**config.mk**
```make
export PLATFORM = asap7
export DESIGN_NAME = mod_counter_flat
export DESIGN_NICKNAME = d
export VERILOG_FILES = /design/src/rtl/mod_counter_if.sv /design/src/rtl/mod_counter.sv /design/src/flat_wrapper.sv
export SDC_FILE = /design/constraint.sdc
export NUM_CORES = 1
export LEC_CHECK = 0
export ABC_AREA = 1
export BUFFER_PORTS_ARGS = -buffer_cell BUFx2_ASAP7_75t_R
export CORE_ASPECT_RATIO = 0.7
export CORE_MARGIN = 1
export CORE_UTILIZATION = 40
export CORNER = BC
export DETAILED_ROUTE_END_ITERATION = 8
export GPL_TIMING_DRIVEN = 0
export PLACE_DENSITY = 0.57
export SETUP_SLACK_MARGIN = 15.0
export SLEW_MARGIN = 0
export SYNTH_ARGS = -nofsm -noshare
export SYNTH_HDL_FRONTEND = slang
export SYNTH_SLANG_ARGS = --single-unit
export TNS_END_PERCENT = 5
```
**constraint.sdc**
```tcl
# times in ps, capacitances in fF
create_clock -name clk -period 240 [get_ports clk]
set_input_delay 24 -clock clk [delete_from_list [all_inputs] [get_ports clk]]
set_output_delay 24 -clock clk [all_outputs]
set_load 0.5 [all_outputs]
```
**src/rtl/mod_counter_if.sv**
```systemverilog
// Control/status bundle for mod_counter: count controls in, count state out.
interface mod_counter_if #(
    parameter int unsigned WIDTH = 8
);
    logic             en;
    logic             up;
    logic             sat;
    logic [WIDTH-1:0] limit;
    logic             load;
    logic [WIDTH-1:0] load_value;
    logic             clear_ovf;
    logic [WIDTH-1:0] value;
    logic             tc;
    logic             ovf;

    // Master drives the controls and observes the count.
    modport master (
        output en, up, sat, limit, load, load_value, clear_ovf,
        input  value, tc, ovf
    );

    // Slave is the counter itself.
    modport slave (
        input  en, up, sat, limit, load, load_value, clear_ovf,
        output value, tc, ovf
    );
endinterface

```
**src/rtl/mod_counter.sv**
```systemverilog
// Up/down counter with programmable limit, wrap/saturate boundary handling,
// synchronous load, enable prescaler, terminal-count pulse and sticky overflow.
module mod_counter #(
    parameter int unsigned     WIDTH       = 8,
    parameter logic [WIDTH-1:0] RESET_VALUE = '0,
    parameter int unsigned     PRESCALE    = 1
) (
    input  logic          clk,
    input  logic          reset,
    mod_counter_if.slave  bus
);
    localparam int unsigned    PW       = (PRESCALE > 1) ? $clog2(PRESCALE) : 1;
    localparam logic [PW-1:0]  PRE_LAST = PW'(PRESCALE - 1);

    logic [WIDTH-1:0] value_q, value_d;
    logic [PW-1:0]    pre_q, pre_d;
    logic             tc_q, tc_d;
    logic             ovf_q, ovf_d;

    logic             fire;
    logic             boundary;
    logic             boundary_step;
    logic [WIDTH-1:0] step_value;
    logic [WIDTH-1:0] load_clamped;

    // Next-state: load beats a step; a boundary step sets ovf even if clear_ovf is high.
    always_comb begin
        fire          = bus.en && (pre_q == PRE_LAST);
        load_clamped  = (bus.load_value > bus.limit) ? bus.limit : bus.load_value;
        // Up boundary uses >= so a value left above a lowered limit still wraps/pins.
        boundary      = bus.up ? (value_q >= bus.limit) : (value_q == '0);
        if (bus.up) begin
            step_value = boundary ? (bus.sat ? bus.limit : '0) : value_q + WIDTH'(1);
        end else begin
            step_value = boundary ? (bus.sat ? '0 : bus.limit) : value_q - WIDTH'(1);
        end

        value_d       = value_q;
        pre_d         = pre_q;
        tc_d          = 1'b0;
        boundary_step = 1'b0;

        if (bus.load) begin
            value_d = load_clamped;
            pre_d   = '0;
        end else if (bus.en) begin
            pre_d = fire ? '0 : pre_q + PW'(1);
            if (fire) begin
                value_d       = step_value;
                boundary_step = boundary;
                tc_d          = boundary;
            end
        end

        ovf_d = boundary_step | (ovf_q & ~bus.clear_ovf);
    end

    // State registers with synchronous active-high reset.
    always_ff @(posedge clk) begin
        if (reset) begin
            value_q <= RESET_VALUE;
            pre_q   <= '0;
            tc_q    <= 1'b0;
            ovf_q   <= 1'b0;
        end else begin
            value_q <= value_d;
            pre_q   <= pre_d;
            tc_q    <= tc_d;
            ovf_q   <= ovf_d;
        end
    end

    assign bus.value = value_q;
    assign bus.tc    = tc_q;
    assign bus.ovf   = ovf_q;
endmodule

```
**src/flat_wrapper.sv**
```systemverilog
// flat-port wrapper written by rule: the top's interface ports become plain ports
module mod_counter_flat 
#(
    parameter int unsigned     WIDTH       = 8,
    parameter logic [WIDTH-1:0] RESET_VALUE = '0,
    parameter int unsigned     PRESCALE    = 1
)
  (clk, reset, bus_en, bus_up, bus_sat, bus_limit, bus_load, bus_load_value, bus_clear_ovf, bus_value, bus_tc, bus_ovf);
  mod_counter_if #(.WIDTH(WIDTH)) bus_i ();
  input  logic clk;
  input  logic reset;
  input wire logic [$bits(bus_i.en)-1:0] bus_en;
  input wire logic [$bits(bus_i.up)-1:0] bus_up;
  input wire logic [$bits(bus_i.sat)-1:0] bus_sat;
  input wire logic [$bits(bus_i.limit)-1:0] bus_limit;
  input wire logic [$bits(bus_i.load)-1:0] bus_load;
  input wire logic [$bits(bus_i.load_value)-1:0] bus_load_value;
  input wire logic [$bits(bus_i.clear_ovf)-1:0] bus_clear_ovf;
  output wire logic [$bits(bus_i.value)-1:0] bus_value;
  output wire logic [$bits(bus_i.tc)-1:0] bus_tc;
  output wire logic [$bits(bus_i.ovf)-1:0] bus_ovf;
  assign bus_i.en = bus_en;
  assign bus_i.up = bus_up;
  assign bus_i.sat = bus_sat;
  assign bus_i.limit = bus_limit;
  assign bus_i.load = bus_load;
  assign bus_i.load_value = bus_load_value;
  assign bus_i.clear_ovf = bus_clear_ovf;
  assign bus_value = bus_i.value;
  assign bus_tc = bus_i.tc;
  assign bus_ovf = bus_i.ovf;
  mod_counter #(.WIDTH(WIDTH), .RESET_VALUE(RESET_VALUE), .PRESCALE(PRESCALE)) u_core (.clk(clk), .reset(reset), .bus(bus_i));
endmodule
```
# After elaboration in Yosys (flattened, before gate mapping)
# Index checks and enable logic that the tools add are counted.
dict set report totals {
  mem_count 0
  output_inout_bits 10
  wordCells 33
  rom_bits 0
  ram_bits 0
  latch_bits 0
  in_bits 23
  register_bits 11
}
dict set report op_classes {
  magnitude_cmp 2
  reduce_logical 6
  n_shift 0
  multipliers 0
  n_mux 14
  n_addsub 3
  n_div 0
  n_bitwise 4
  n_eq_ne 0
}
# op n
set ops {}
lappend ops {{8-bit 2-to-1 mux} 9}
lappend ops {{8-bit by 1-bit adder with 8-bit output, second input constant} 1}
lappend ops {{8-bit >= comparator} 1}
lappend ops {{8-bit greater-than comparator} 1}
lappend ops {{8-bit logical NOT} 1}
lappend ops {{8-bit by 1-bit subtractor with 8-bit output, second input constant} 1}
lappend ops {{1-bit 2-to-1 mux} 5}
lappend ops {{2-bit nonzero test} 2}
lappend ops {{1-bit NOT} 2}
lappend ops {{2-bit AND reduction} 1}
lappend ops {{2-bit OR reduction} 1}
lappend ops {{1-bit adder, second input constant} 1}
lappend ops {{1-bit bitwise AND} 1}
lappend ops {{1-bit logical AND} 1}
lappend ops {{1-bit OR} 1}

# Longest topological paths before layout
# Gate-level depths: netlist of the first run.
dict set report depth {
  word_depth 7
  ltp_mapped 12
  depth_no_buf 11
}

# Worst setup path before layout of the first run
# OpenSTA, ideal clock, no wires.
dict set report synth_timing {
  path_kind {flip-flop to flip-flop}
  from {reg u_core.value_q[5], in the netlist u_core.bus.value[5]}
  to {reg u_core.value_q[4], in the netlist u_core.bus.value[4]}
  path_buffers 2
  setup_ps 14.9
  path_stages_with_launch 12
  synth_period_minus_slack_ps 206.1
  setup_slack_ps 33.9
  arrival_ps 191.2
  t_required_ps 225.1
  cell_sequence {DFFHQNx1 -> BUFx3 -> XNOR2x2 -> NOR2x1 -> AND2x4 -> AOI21x1 -> BUFx6f -> NOR2x2 -> NAND2x2 -> NOR2x1 -> NOR2x1 -> OAI21x1}
}
dict set report synth_via {
  elab_chain_cells 7
  elab_cells_between_ends 9
  cone_classes {1 x order compare; 7 x mux; 1 x reduce/logical}
}
# item line_no
set synth_lines {}
lappend synth_lines {{start, declared} mod_counter.sv:15} ;# logic [WIDTH-1:0] value_q, value_d;
lappend synth_lines {{start signal, assigned} mod_counter.sv:66} ;# value_q <= value_d;
lappend synth_lines {{8-bit >= comparator / 8-bit logical NOT (equally long branches)} mod_counter.sv:31} ;# boundary = bus.up ? (value_q >= bus.limit) : (value_q == '0);
lappend synth_lines {{1-bit 2-to-1 mux *} mod_counter.sv:31}
lappend synth_lines {{8-bit 2-to-1 mux, on equally long branches} {mod_counter.sv:35, mod_counter.sv:33}}
lappend synth_lines {{8-bit 2-to-1 mux *} mod_counter.sv:32} ;# if (bus.up) begin
lappend synth_lines {{8-bit 2-to-1 mux *} mod_counter.sv:48} ;# if (fire) begin
lappend synth_lines {{8-bit 2-to-1 mux *} mod_counter.sv:46} ;# end else if (bus.en) begin
lappend synth_lines {{8-bit 2-to-1 mux *} mod_counter.sv:43} ;# if (bus.load) begin
# Every way passes the cells marked *; elsewhere a longest branch is shown, timed or not. The select of a mux whose other input is x is not followed.
# A chain may end at the register's enable or synchronous reset.

# Worst setup path after layout of the first run
# Same ends and word-level chain as after synthesis.

==> qor.csv, run 1 <==
stage,metric,value,unit
synthesis,Synth Instances,286,
grt,grt ovf,0,
clock_network,hold-fix buffers at CTS,0,
detailed_routing,Vias/cell,6.30,
pwr,Sw Pwr,183,uW
synthesis,synth warn,1,
synthesis,"Distinct cells, synth",30,
detailed_routing,"antenna viol nets, final",0,
grt,vias in the first global route,2146,
setup_path,CP Cell Sequence,BUFx3 -> XNOR2x2 -> NOR2x1 -> AND2x4 -> AOI21x1 -> BUFx6f -> NOR2x2 -> NAND2x2 -> NOR2x1 -> NOR2x1 -> OAI21x1,
sta,Tmin final,217,ps
floorplanning,die width,12.5,um
sta,worst setup margin,22.9,ps
placed_design,Detail Placement HPWL,535,um
floorplanning,die footprint,117,um^2
placed_design,dpl cell area,34.1,um^2
setup_path,arrival time at the worst endpoint,240,ps
clock_network,CTS tree,done,
clock_network,post-CTS resize count,0,
setup_path,Most common cell on crit path,NOR2x1,
final_layout,Final Instance Area,34.5,um^2
floorplanning,Ports,33,
setup_path,"Req. time, crit path",263,ps
sta,final setup TNS,0,ps
pwr,P per Cell Area,11900,nW/um^2
hold_path,hold depth,3,
synthesis,post-synthesis xor/xnor area fraction,0.115,
pwr,"IR drop worst, VDD",2.61,mV
grt,largest net degree at the start of global routing,11,
synthesis,adder-cell share of the synthesized area,0,
sta,fmax,4610,MHz
clock_network,clk sinks,11,
detailed_routing,drt pass-1 iters,5,
detailed_routing,via count,2294,
sta,Max-Slew Margin vs Limit,0.833,
final_layout,post-layout util,0.469,
placed_design,GPL Wtd Cong,0.548,
setup_path,crit end category,flop,
pwr,share of power burned in registers,0.197,
detailed_routing,DRC violations left,0,
grt,first-pass GRT wire length,1050,um
hold_path,Worst Hold Launch,bus_en,
floorplanning,initial core utilization,0.421,
run_status,run status,"complete, no violations",
setup_path,reg2reg path depth,11,
final_layout,n_diodes,0,
setup_path,R2R setup slack,23,ps
pwr,Clock power frac,0.178,
sta,fin crit share,0.905,
pwr,cell-internal power,229,uW
setup_path,crit-path max FO,10,
synthesis,syn avg cell area,0.108,um^2
run,maximum capacitance violations,0,
clock_network,Clock Latency Late Sink,31,ps
pwr,Sw Share,0.445,
synthesis,Synth Register Bits,11,
placed_design,post-placement setup slack,21.9,ps
synthesis,post-synthesis simple-gate area fraction,0.325,
detailed_routing,final WL,656,um
synthesis,"Async S/R FF share, synth",0,
clock_network,# Post-CTS Setup Buffers,0,
placed_design,port bufs,22,
pwr,logic gate share of total power,0.625,
synthesis,Synth Flop Type,DFFHQNx1,
setup_path,"Slowest-stage cell, CP",DFFHQNx1,
grt,All-Layer GR Usage,0.0715,
final_layout,fillcell total,414,
clock_network,H-tree Lvls,1,
setup_path,RR Endpoint,u_core.bus.value[4]$_SDFFE_PP0P_,
floorplanning,core footprint,73.5,um^2
clock_network,TritonCTS buffer count,3,
detailed_routing,initial DRC count,33,
final_layout,nets@finish,336,
sta,RSZ-0062 raised after global routing,false,
setup_path,CP Launch Type,flop,
final_layout,P&R area growth vs syn,11.5,%
final_layout,layout cell share with drive strength beyond 1,0.288,
clock_network,CTS max path bufs,2,
setup_path,r2r startpoint,u_core.bus.value[5]$_SDFFE_PP0P_,
synthesis,sequential area share after synthesis,0.104,
hold_path,hold endpoint,u_core.pre_q$_SDFFE_PP0P_,
synthesis,largest family of logic cells by synthesized area,compound AO/OA/AOI/OAI gates,
sta,Final setup viols,0,
pwr,Leakage,0.0211,uW
floorplanning,Std-Cell Rows,26,
synthesis,Compound-Gate Fraction of Synth Area,0.327,
clock_network,CTS root buf,BUFx2,
setup_path,"Worst Path Class, Setup",flop to flop,
sta,"Hold Violations, Final",0,
sta,Worst Skew,2.20,ps
synthesis,"Cell Area, Synth",30.9,um^2
hold_path,Hold WC Path Type,input pin to flop,
sta,Slew @ Worst Pin,53.5,ps
sta,Final Slew Violations,0,
clock_network,clk slew on worst S/H paths,19,ps
setup_path,largest stage delay on the critical path,37,ps
synthesis,syn_nets,309,
floorplanning,height of the chip,9.36,um
detailed_routing,drt wl/cell,1.80,um
[layout make-up]
cell class              count  area (um^2)  area share
multi-input cells         211         23.7       0.687
repair buffers             22         1.60      0.0465
clock buffers               4        0.452      0.0131
inverters                  42         1.95      0.0566
well taps                  52         1.52      0.0439
flip-flops and latches     11         3.21      0.0929
plain buffers              22         2.07      0.0600
[cell usage after synthesis, types with 4 or more instances]
cell | n | area, um^2
AOI22x1 | 4 | 0.583
NOR2x1 | 32 | 2.80
XNOR2x2 | 6 | 0.962
NAND2x1 | 40 | 3.50
DFFHQNx1 | 11 | 3.21
OAI22x1 | 4 | 0.583
NAND2x2 | 4 | 0.583
XOR2x2 | 14 | 2.25
INVx1 | 37 | 1.62
OAI21x1 | 45 | 5.25
NOR3x1 | 4 | 0.642
AOI21x1 | 21 | 2.45
BUFx2 | 10 | 0.729
AND2x2 | 8 | 0.700
BUFx6f | 4 | 0.583
AO21x1 | 8 | 0.700
NAND3x1 | 6 | 0.962
BUFx3 | 6 | 0.525
[cell usage in the layout (no fill, tap or decap)]
master,synthesis,routed
OAI21x1,45,45
NAND2x1,40,40
INVx1,37,37
BUFx2,10,35
NOR2x1,32,32
AOI21x1,21,21
XOR2x2,14,14
DFFHQNx1,11,11
AO21x1,8,8
AND2x2,8,8
BUFx3,6,6
XNOR2x2,6,6
NAND3x1,6,6
BUFx6f,4,4
NAND2x2,4,4
OAI22x1,4,4
AOI22x1,4,4
NOR3x1,4,4
INVx2,3,3
AND3x1,3,3
OA21x2,3,3
BUFx4f,2,2
XOR2x1,2,2
AO32x1,2,2
AND4x1,2,2
INVx4,1,1
INVx3,1,1
AND2x4,1,1
NOR2x2,1,1
OR4x1,1,1
BUFx12,0,1
[logic make-up after synthesis]
group | count (synthesis)
and+or+nand+nor | 102
DFF | 11
buffers and inverters | 64
AOI/OAI and AO/OA | 87
xor gates and xnor gates | 22
[registers in the layout, indices dropped and copies added, names as in the netlist]
| register | count |
|---|---|
| u_core.pre_q | 1 |
| u_core.bus.ovf | 1 |
| u_core.bus.value | 8 |
| u_core.bus.tc | 1 |
[metrics by stage]
step / hold slack, ps / power (uW) / instances
floorplan: 28.9 / 308 / 286
global placement: 42.7 / 342 / 360
global route: 6.10 / 427 / 364
CTS: 6.08 / 414 / 364
detailed placement: 42.8 / 342 / 360
finish: 7.29 / 412 / 364
[critical path, delay by kind of cell, from the launching register on]
family / cells / cell delay (ps)
xor+xnor: 1 / 29
simple gates: 6 / 80
compound gates: 2 / 17
buf+inv: 2 / 40
flops: 1 / 37
[power by group through the flow]
stage	combinational [uW]	sequential (uW)	clock, uW
floorplan	225	83.0	0
global placement	258	83.4	0
detailed placement	258	83.4	0
CTS	259	80.8	74.1
global route	270	81.1	76.1
finish	257	81.0	73.2
[layer usage]
| metal | wire length [um] | share of wire | track usage |
|---|---|---|---|
| M7 | 0 | 0 | 0 |
| M5 | 16 | 0.024 | 0.0129 |
| M3 | 282 | 0.43 | 0.123 |
| M6 | 0 | 0 | 0 |
| M2 | 306 | 0.47 | 0.193 |
| M4 | 50 | 0.076 | 0.0192 |
[worst max path at each step]
| stage | startpoint | end | slack [ps] | cells after the start |
|---|---|---|---|---|
| after floorplan | u_core.bus.value[5]$_SDFFE_PP0P_ | u_core.bus.value[4]$_SDFFE_PP0P_ | 34 | 11 |
| after global routing | u_core.bus.value[6]$_SDFFE_PP0P_ | u_core.bus.value[0]$_SDFFE_PP0P_ | 16 | 11 |
| after CTS | u_core.bus.value[5]$_SDFFE_PP0P_ | u_core.bus.value[4]$_SDFFE_PP0P_ | 25 | 11 |
| after global placement | u_core.bus.value[6]$_SDFFE_PP0P_ | u_core.bus.value[0]$_SDFFE_PP0P_ | 21 | 11 |
| after detailed placement | u_core.bus.value[7]$_SDFFE_PP0P_ | u_core.bus.value[4]$_SDFFE_PP0P_ | 22 | 12 |
| final | u_core.bus.value[5]$_SDFFE_PP0P_ | u_core.bus.value[4]$_SDFFE_PP0P_ | 23 | 11 |
(Power assumes the default switching activity.)
==> run 2, diff against run 1 <==
Settings changed: CORE_UTILIZATION 40 to 59, PLACE_DENSITY 0.57 to 0.79.
==> run 2 against run 1 <==
  * Power is 6.0% lower
  * Clock skew is 0.16 ps lower
  * Critical path type unchanged
  * Sequential share of layout area is 0.083 points higher
  * Cell count is 1.9% lower
  * Count of clock-buffer cells in the layout stayed put
  * Maximum frequency is 0.51% higher
  * Largest power group unchanged
==> qor.csv, run 2 (synthesis gave the netlist of run 1 again) <==
stage,metric,value,unit,change
clock_network,Clock Latency Late Sink,31,ps,about the same
floorplanning,Ports,33,,unchanged
setup_path,"Worst Path Class, Setup",flop to flop,,
clock_network,TritonCTS buffer count,3,,unchanged
final_layout,P&R area growth vs syn,10.6,%,
setup_path,Critical path origin,u_core.bus.value[0]$_SDFFE_PP0P_,,
floorplanning,height of the chip,8.06,um,-14%
sta,Final setup viols,0,,unchanged
grt,grt ovf,0,,unchanged
grt,largest net degree at the start of global routing,11,,unchanged
setup_path,crit-path max FO,10,,unchanged
detailed_routing,"antenna viol nets, final",0,,unchanged
final_layout,nets@finish,337,,+0.30%
setup_path,CP Launch Type,flop,,
grt,All-Layer GR Usage,0.0882,,+0.0168
hold_path,hold depth,3,,unchanged
detailed_routing,Vias/cell,6.53,,+3.6%
floorplanning,die footprint,85.9,um^2,-27%
final_layout,layout cell share with drive strength beyond 1,0.291,,+0.00227
clock_network,CTS max path bufs,2,,unchanged
sta,Slew @ Worst Pin,50.8,ps,-2.67 ps
placed_design,Detail Placement HPWL,495,um,-7.5%
sta,final setup TNS,0,ps,unchanged
setup_path,WP buf/inv,1,,-1
run,maximum capacitance violations,0,,unchanged
final_layout,"commonest non-fill, non-tap cell in the layout",OAI21x1,,
hold_path,Hold WC Path Type,input pin to flop,,
pwr,Leakage,0.0210,uW,-0.57%
placed_design,port bufs,22,,unchanged
setup_path,arrival time at the worst endpoint,237,ps,-3 ps
sta,Final Slew Violations,0,,unchanged
grt,vias in the first global route,2223,,+3.6%
sta,fin crit share,0.900,,-0.00455
clock_network,clk sinks,11,,unchanged
detailed_routing,initial DRC count,38,,+15%
clock_network,CTS tree,done,,
placed_design,post-placement setup slack,22.2,ps,+0.269 ps
clock_network,CTS root buf,BUFx2,,
setup_path,Crit path max-delay family,simple AND/OR/NAND/NOR gates,,
floorplanning,Std-Cell Rows,22,,-15%
sta,fmax,4630,MHz,+0.51%
floorplanning,core footprint,51.0,um^2,-31%
hold_path,Worst Hold Launch,bus_en,,
final_layout,most frequent cells in the layout,"OAI21x1 (45), NAND2x1 (40), INVx1 (37), BUFx2 (36), NOR2x1 (32)",,
clock_network,post-CTS resize count,0,,unchanged
clock_network,H-tree Lvls,1,,unchanged
setup_path,"Slowest-stage cell, CP",DFFHQNx1,,
setup_path,r2r startpoint,u_core.bus.value[0]$_SDFFE_PP0P_,,
floorplanning,initial core utilization,0.607,,+0.186
sta,Worst Skew,2.04,ps,-0.158 ps
detailed_routing,drt pass-1 iters,3,,-2
setup_path,Crit path depth,10,,-1
grt,first-pass GRT wire length,976,um,-6.9%
run_status,run status,"complete, no violations",,
placed_design,GPL Wtd Cong,0.502,,-8.5%
final_layout,Largest register FFs,8,,unchanged
final_layout,n_diodes,0,,unchanged
setup_path,CP Cell Sequence,BUFx3 -> NAND2x2 -> NOR3x1 -> NAND3x1 -> NOR2x1 -> AOI21x1 -> NOR2x2 -> AOI21x1 -> OAI21x1 -> OAI21x1,,
sta,Tmin final,216,ps,-1.09 ps
sta,worst setup margin,24.0,ps,+1.09 ps
detailed_routing,DRC violations left,0,,unchanged
setup_path,"Req. time, crit path",261,ps,-2 ps
detailed_routing,via count,2332,,+1.7%
floorplanning,die width,10.7,um,-15%
sta,Max-Slew Margin vs Limit,0.841,,+0.00834
detailed_routing,final WL,586,um,-11%
sta,"Hold Violations, Final",0,,unchanged
detailed_routing,drt wl/cell,1.64,um,-8.9%
setup_path,crit end category,flop,,
setup_path,largest stage delay on the critical path,36,ps,about the same
clock_network,clk slew on worst S/H paths,16,ps,-3 ps
pwr,"IR drop worst, VDD",4.03,mV,+55%
sta,RSZ-0062 raised after global routing,true,,
pwr,P per Cell Area,11300,nW/um^2,-5.2%
sta,Min Hold Slack,9.17,ps,+1.88 ps
setup_path,reg2reg path depth,10,,-1
==> run 2: area by class of cell <==
| class | count | area [um^2] |
|---|---|---|
| clock buffer | 4 | 0.292 |
| sequential | 11 | 3.21 |
| inverter | 42 | 1.95 |
| tap | 44 | 1.28 |
| fill | 314 | 16.8 |
| multi-input combinational | 211 | 23.7 |
| timing repair buffer | 23 | 1.69 |
| buffer | 22 | 2.07 |
==> run 2: timing repair <==
| action | CTS | global route |
|---|---|---|
| hold buffers | 0 | 0 |
| setup buffers | 0 | 1 |
| setup endpoints to repair | 0 | 1 |
==> run 2: per-layer routing <==
layer	vias up	GRT usage	wire length, um
M6	0	0	0
M7	-	0	0
M5	0	0.0259	18
M1	963	-	-
M4	22	0.0215	73
M3	135	0.155	249
M2	1212	0.229	245
==> run 2: power breakdown <==
part | internal (uW) | switching, uW
Combinational | 108 | 150
Clock | 22.1 | 26.1
Sequential | 77.1 | 3.92
Total | 207 | 180
==> run 2: final timing paths <==
check	to	slack, ps
max reg2reg	u_core.bus.value[7]$_SDFFE_PP0P_	24
max	u_core.bus.value[7]$_SDFFE_PP0P_	24
min	u_core.pre_q$_SDFFE_PP0P_	9
min reg2reg	u_core.pre_q$_SDFFE_PP0P_	45
==> run 2: metrics by stage <==
step / util / instance area, um^2 / cells / power [uW]
2_1_floorplan: - / 30.9 / 286 / 308
3_3_place_gp: 0.663 / 33.8 / 352 / 338
3_5_place_dp: 0.663 / 33.8 / 352 / 340
4_1_cts: 0.669 / 34.1 / 356 / 387
5_1_grt: 0.671 / 34.2 / 357 / 401
6_report: 0.671 / 34.2 / 357 / 387
==> run 2: worst reg2reg max path: stages (launching register included) <==
cell and delay [ps]:
DFFHQNx1 36, BUFx3 21, NAND2x2 15, NOR3x1 15, NAND3x1 17, NOR2x1 12, AOI21x1 21, NOR2x2 30
AOI21x1 18, OAI21x1 9, OAI21x1 12
==> run 3, diff against run 2 <==
Settings changed: PLACE_DENSITY 0.79 to not set, PLACE_DENSITY_LB_ADDON set to 0.1.
==> run 3 against run 2 <==
  * Power fell by 0.11%
  * Sequential power about the same
  * Die area did not move
  * Maximum frequency hardly changed
  * Via count grew 1.9%
  * Cell count shrank 0.28%
  * Critical path type unchanged
  * Critical endpoint is now u_core.bus.value[4]$_SDFFE_PP0P_
  * Largest cell class unchanged
  * Largest power group unchanged
==> qor.csv, run 3 (synthesis gave the netlist of run 1 again) <==
stage,metric,value,unit,change
run_status,run status,"complete, no violations",,
sta,Worst Skew,1.57,ps,-0.467 ps
final_layout,fillcell total,340,,+8.3%
detailed_routing,final WL,600,um,+2.4%
grt,largest net degree at the start of global routing,11,,unchanged
detailed_routing,M2 WL,261,um,+6.5%
clock_network,H-tree Lvls,1,,unchanged
detailed_routing,initial DRC count,33,,-13%
sta,Final Slew Violations,0,,unchanged
sta,RSZ-0062 raised after global routing,false,,
setup_path,"Slowest-stage cell, CP",DFFHQNx1,,
setup_path,crit end category,flop,,
final_layout,P&R area growth vs syn,10.3,%,
setup_path,Most common cell on crit path,NOR2x1,,
floorplanning,Std-Cell Rows,22,,unchanged
detailed_routing,"antenna viol nets, final",0,,unchanged
final_layout,most frequent cells in the layout,"OAI21x1 (45), NAND2x1 (40), INVx1 (37), BUFx2 (36), NOR2x1 (32)",,
setup_path,largest stage delay on the critical path,37,ps,about the same
setup_path,"Worst Path Class, Setup",flop to flop,,
grt,grt ovf,0,,unchanged
detailed_routing,drt wl/cell,1.69,um,+2.7%
floorplanning,initial core utilization,0.607,,unchanged
sta,final setup TNS,0,ps,unchanged
sta,fmax,4630,MHz,about the same
sta,Final setup viols,0,,unchanged
final_layout,layout cell share with drive strength beyond 1,0.288,,-0.00227
detailed_routing,via count,2377,,+1.9%
clock_network,Clock Latency Late Sink,31,ps,about the same
grt,first-pass GRT wire length,979,um,+0.31%
setup_path,"Req. time, crit path",263,ps,+2 ps
floorplanning,die footprint,85.9,um^2,unchanged
floorplanning,height of the chip,8.06,um,unchanged
clock_network,CTS tree,done,,
detailed_routing,drt pass-1 iters,3,,unchanged
hold_path,Hold WC Path Type,input pin to flop,,
clock_network,CTS root buf,BUFx2,,
clock_network,# Post-CTS Setup Buffers,0,,unchanged
clock_network,clk slew on worst S/H paths,17,ps,about the same
detailed_routing,max layer used,M5,,
grt,All-Layer GR Usage,0.0879,,-0.000356
pwr,P per Cell Area,11300,nW/um^2,+0.15%
sta,fin crit share,0.899,,about the same
sta,Min Hold Slack,8.60,ps,-0.569 ps
placed_design,port bufs,22,,unchanged
detailed_routing,WL M4,59,um,-19%
floorplanning,die width,10.7,um,unchanged
floorplanning,Ports,33,,unchanged
clock_network,post-CTS resize count,0,,unchanged
final_layout,"commonest non-fill, non-tap cell in the layout",OAI21x1,,
sta,"Hold Violations, Final",0,,unchanged
setup_path,WP buf/inv,2,,+1
detailed_routing,DRC violations left,0,,unchanged
floorplanning,core footprint,51.0,um^2,unchanged
grt,vias in the first global route,2162,,-2.7%
sta,Slew @ Worst Pin,52.0,ps,+1.18 ps
clock_network,hold-fix buffers at CTS,0,,unchanged
final_layout,n_diodes,0,,unchanged
final_layout,nets@finish,336,,-0.30%
clock_network,TritonCTS buffer count,3,,unchanged
sta,Max-Slew Margin vs Limit,0.838,,-0.00369
clock_network,CTS max path bufs,2,,unchanged
pwr,Leakage,0.0209,uW,-0.30%
run,maximum capacitance violations,0,,unchanged
sta,Tmin final,216,ps,-0.148 ps
final_layout,Register Area,3.21,um^2,unchanged
detailed_routing,Vias/cell,6.68,,+2.2%
final_layout,multi-input logic area,23.7,um^2,unchanged
placed_design,Detail Placement HPWL,497,um,+0.46%
setup_path,Crit path max-delay family,simple AND/OR/NAND/NOR gates,,
setup_path,crit-path max FO,10,,unchanged
pwr,"IR drop worst, VDD",4.08,mV,+1.1%
setup_path,arrival time at the worst endpoint,239,ps,about the same
placed_design,GPL Wtd Cong,0.526,,+4.8%
setup_path,CP Cell Sequence,BUFx3 -> XNOR2x2 -> NOR2x1 -> AND2x4 -> AOI21x1 -> BUFx6f -> NOR2x2 -> NAND2x2 -> NOR2x1 -> NOR2x1 -> OAI21x1,,
final_layout,Largest register FFs,8,,unchanged
setup_path,CP Launch Type,flop,,
detailed_routing,M3 WL post-DR,261,um,+4.8%
clock_network,clk sinks,11,,unchanged
[run 3: cell types whose count changed in the layout (fill, tap and decap cells not counted)]
| cell | before | now |
|---|---|---|
| BUFx3 | 7 | 6 |
[run 3: tightest hold or removal path, cell delays in order]
cell,delay (ps)
BUFx2,11
INVx1,6
AND4x1,11
[run 3: metal layers]
layer,vias to the layer above,track usage
M1,961,-
M2,1266,0.234
M3,129,0.156
M4,21,0.0182
M5,0,0.0210
M6,0,0
M7,-,0
[run 3: report_power, final]
group          internal [uW]  switching, uW  total [uW]
Combinational            107            150         257
Clock                   22.2           26.2        48.3
Sequential              77.1           3.78        80.8
Total                    206            180         386
[run 3: metrics by stage]
step | cells | power, uW | utilization | area, um^2 | setup WS, ps
global route | 356 | 400 | 0.669 | 34.1 | 16.5
CTS | 356 | 387 | 0.669 | 34.1 | 24.7
global placement | 352 | 339 | 0.663 | 33.8 | 22.6
detailed placement | 352 | 340 | 0.663 | 33.8 | 21.9
finish | 356 | 386 | 0.669 | 34.1 | 24.2
floorplan | 286 | 308 | - | 30.9 | 33.9
[run 3: layout make-up]
type / count / area share
plain buffers: 22 / 0.0607
clock buffers: 4 / 0.00855
inverters: 42 / 0.0573
multi-input cells: 211 / 0.695
flip-flops and latches: 11 / 0.0940
well taps: 44 / 0.0376
repair buffers: 22 / 0.0470
[run 3: worst paths after layout]
kind / startpoint / cells past startpoint / end / slack [ps]
setup / recovery: u_core.bus.value[5]$_SDFFE_PP0P_ / 11 / u_core.bus.value[4]$_SDFFE_PP0P_ / 24
hold / removal: bus_en / 3 / u_core.pre_q$_SDFFE_PP0P_ / 9
setup reg to reg: u_core.bus.value[5]$_SDFFE_PP0P_ / 11 / u_core.bus.value[4]$_SDFFE_PP0P_ / 24
hold reg to reg: u_core.pre_q$_SDFFE_PP0P_ / 2 / u_core.pre_q$_SDFFE_PP0P_ / 46
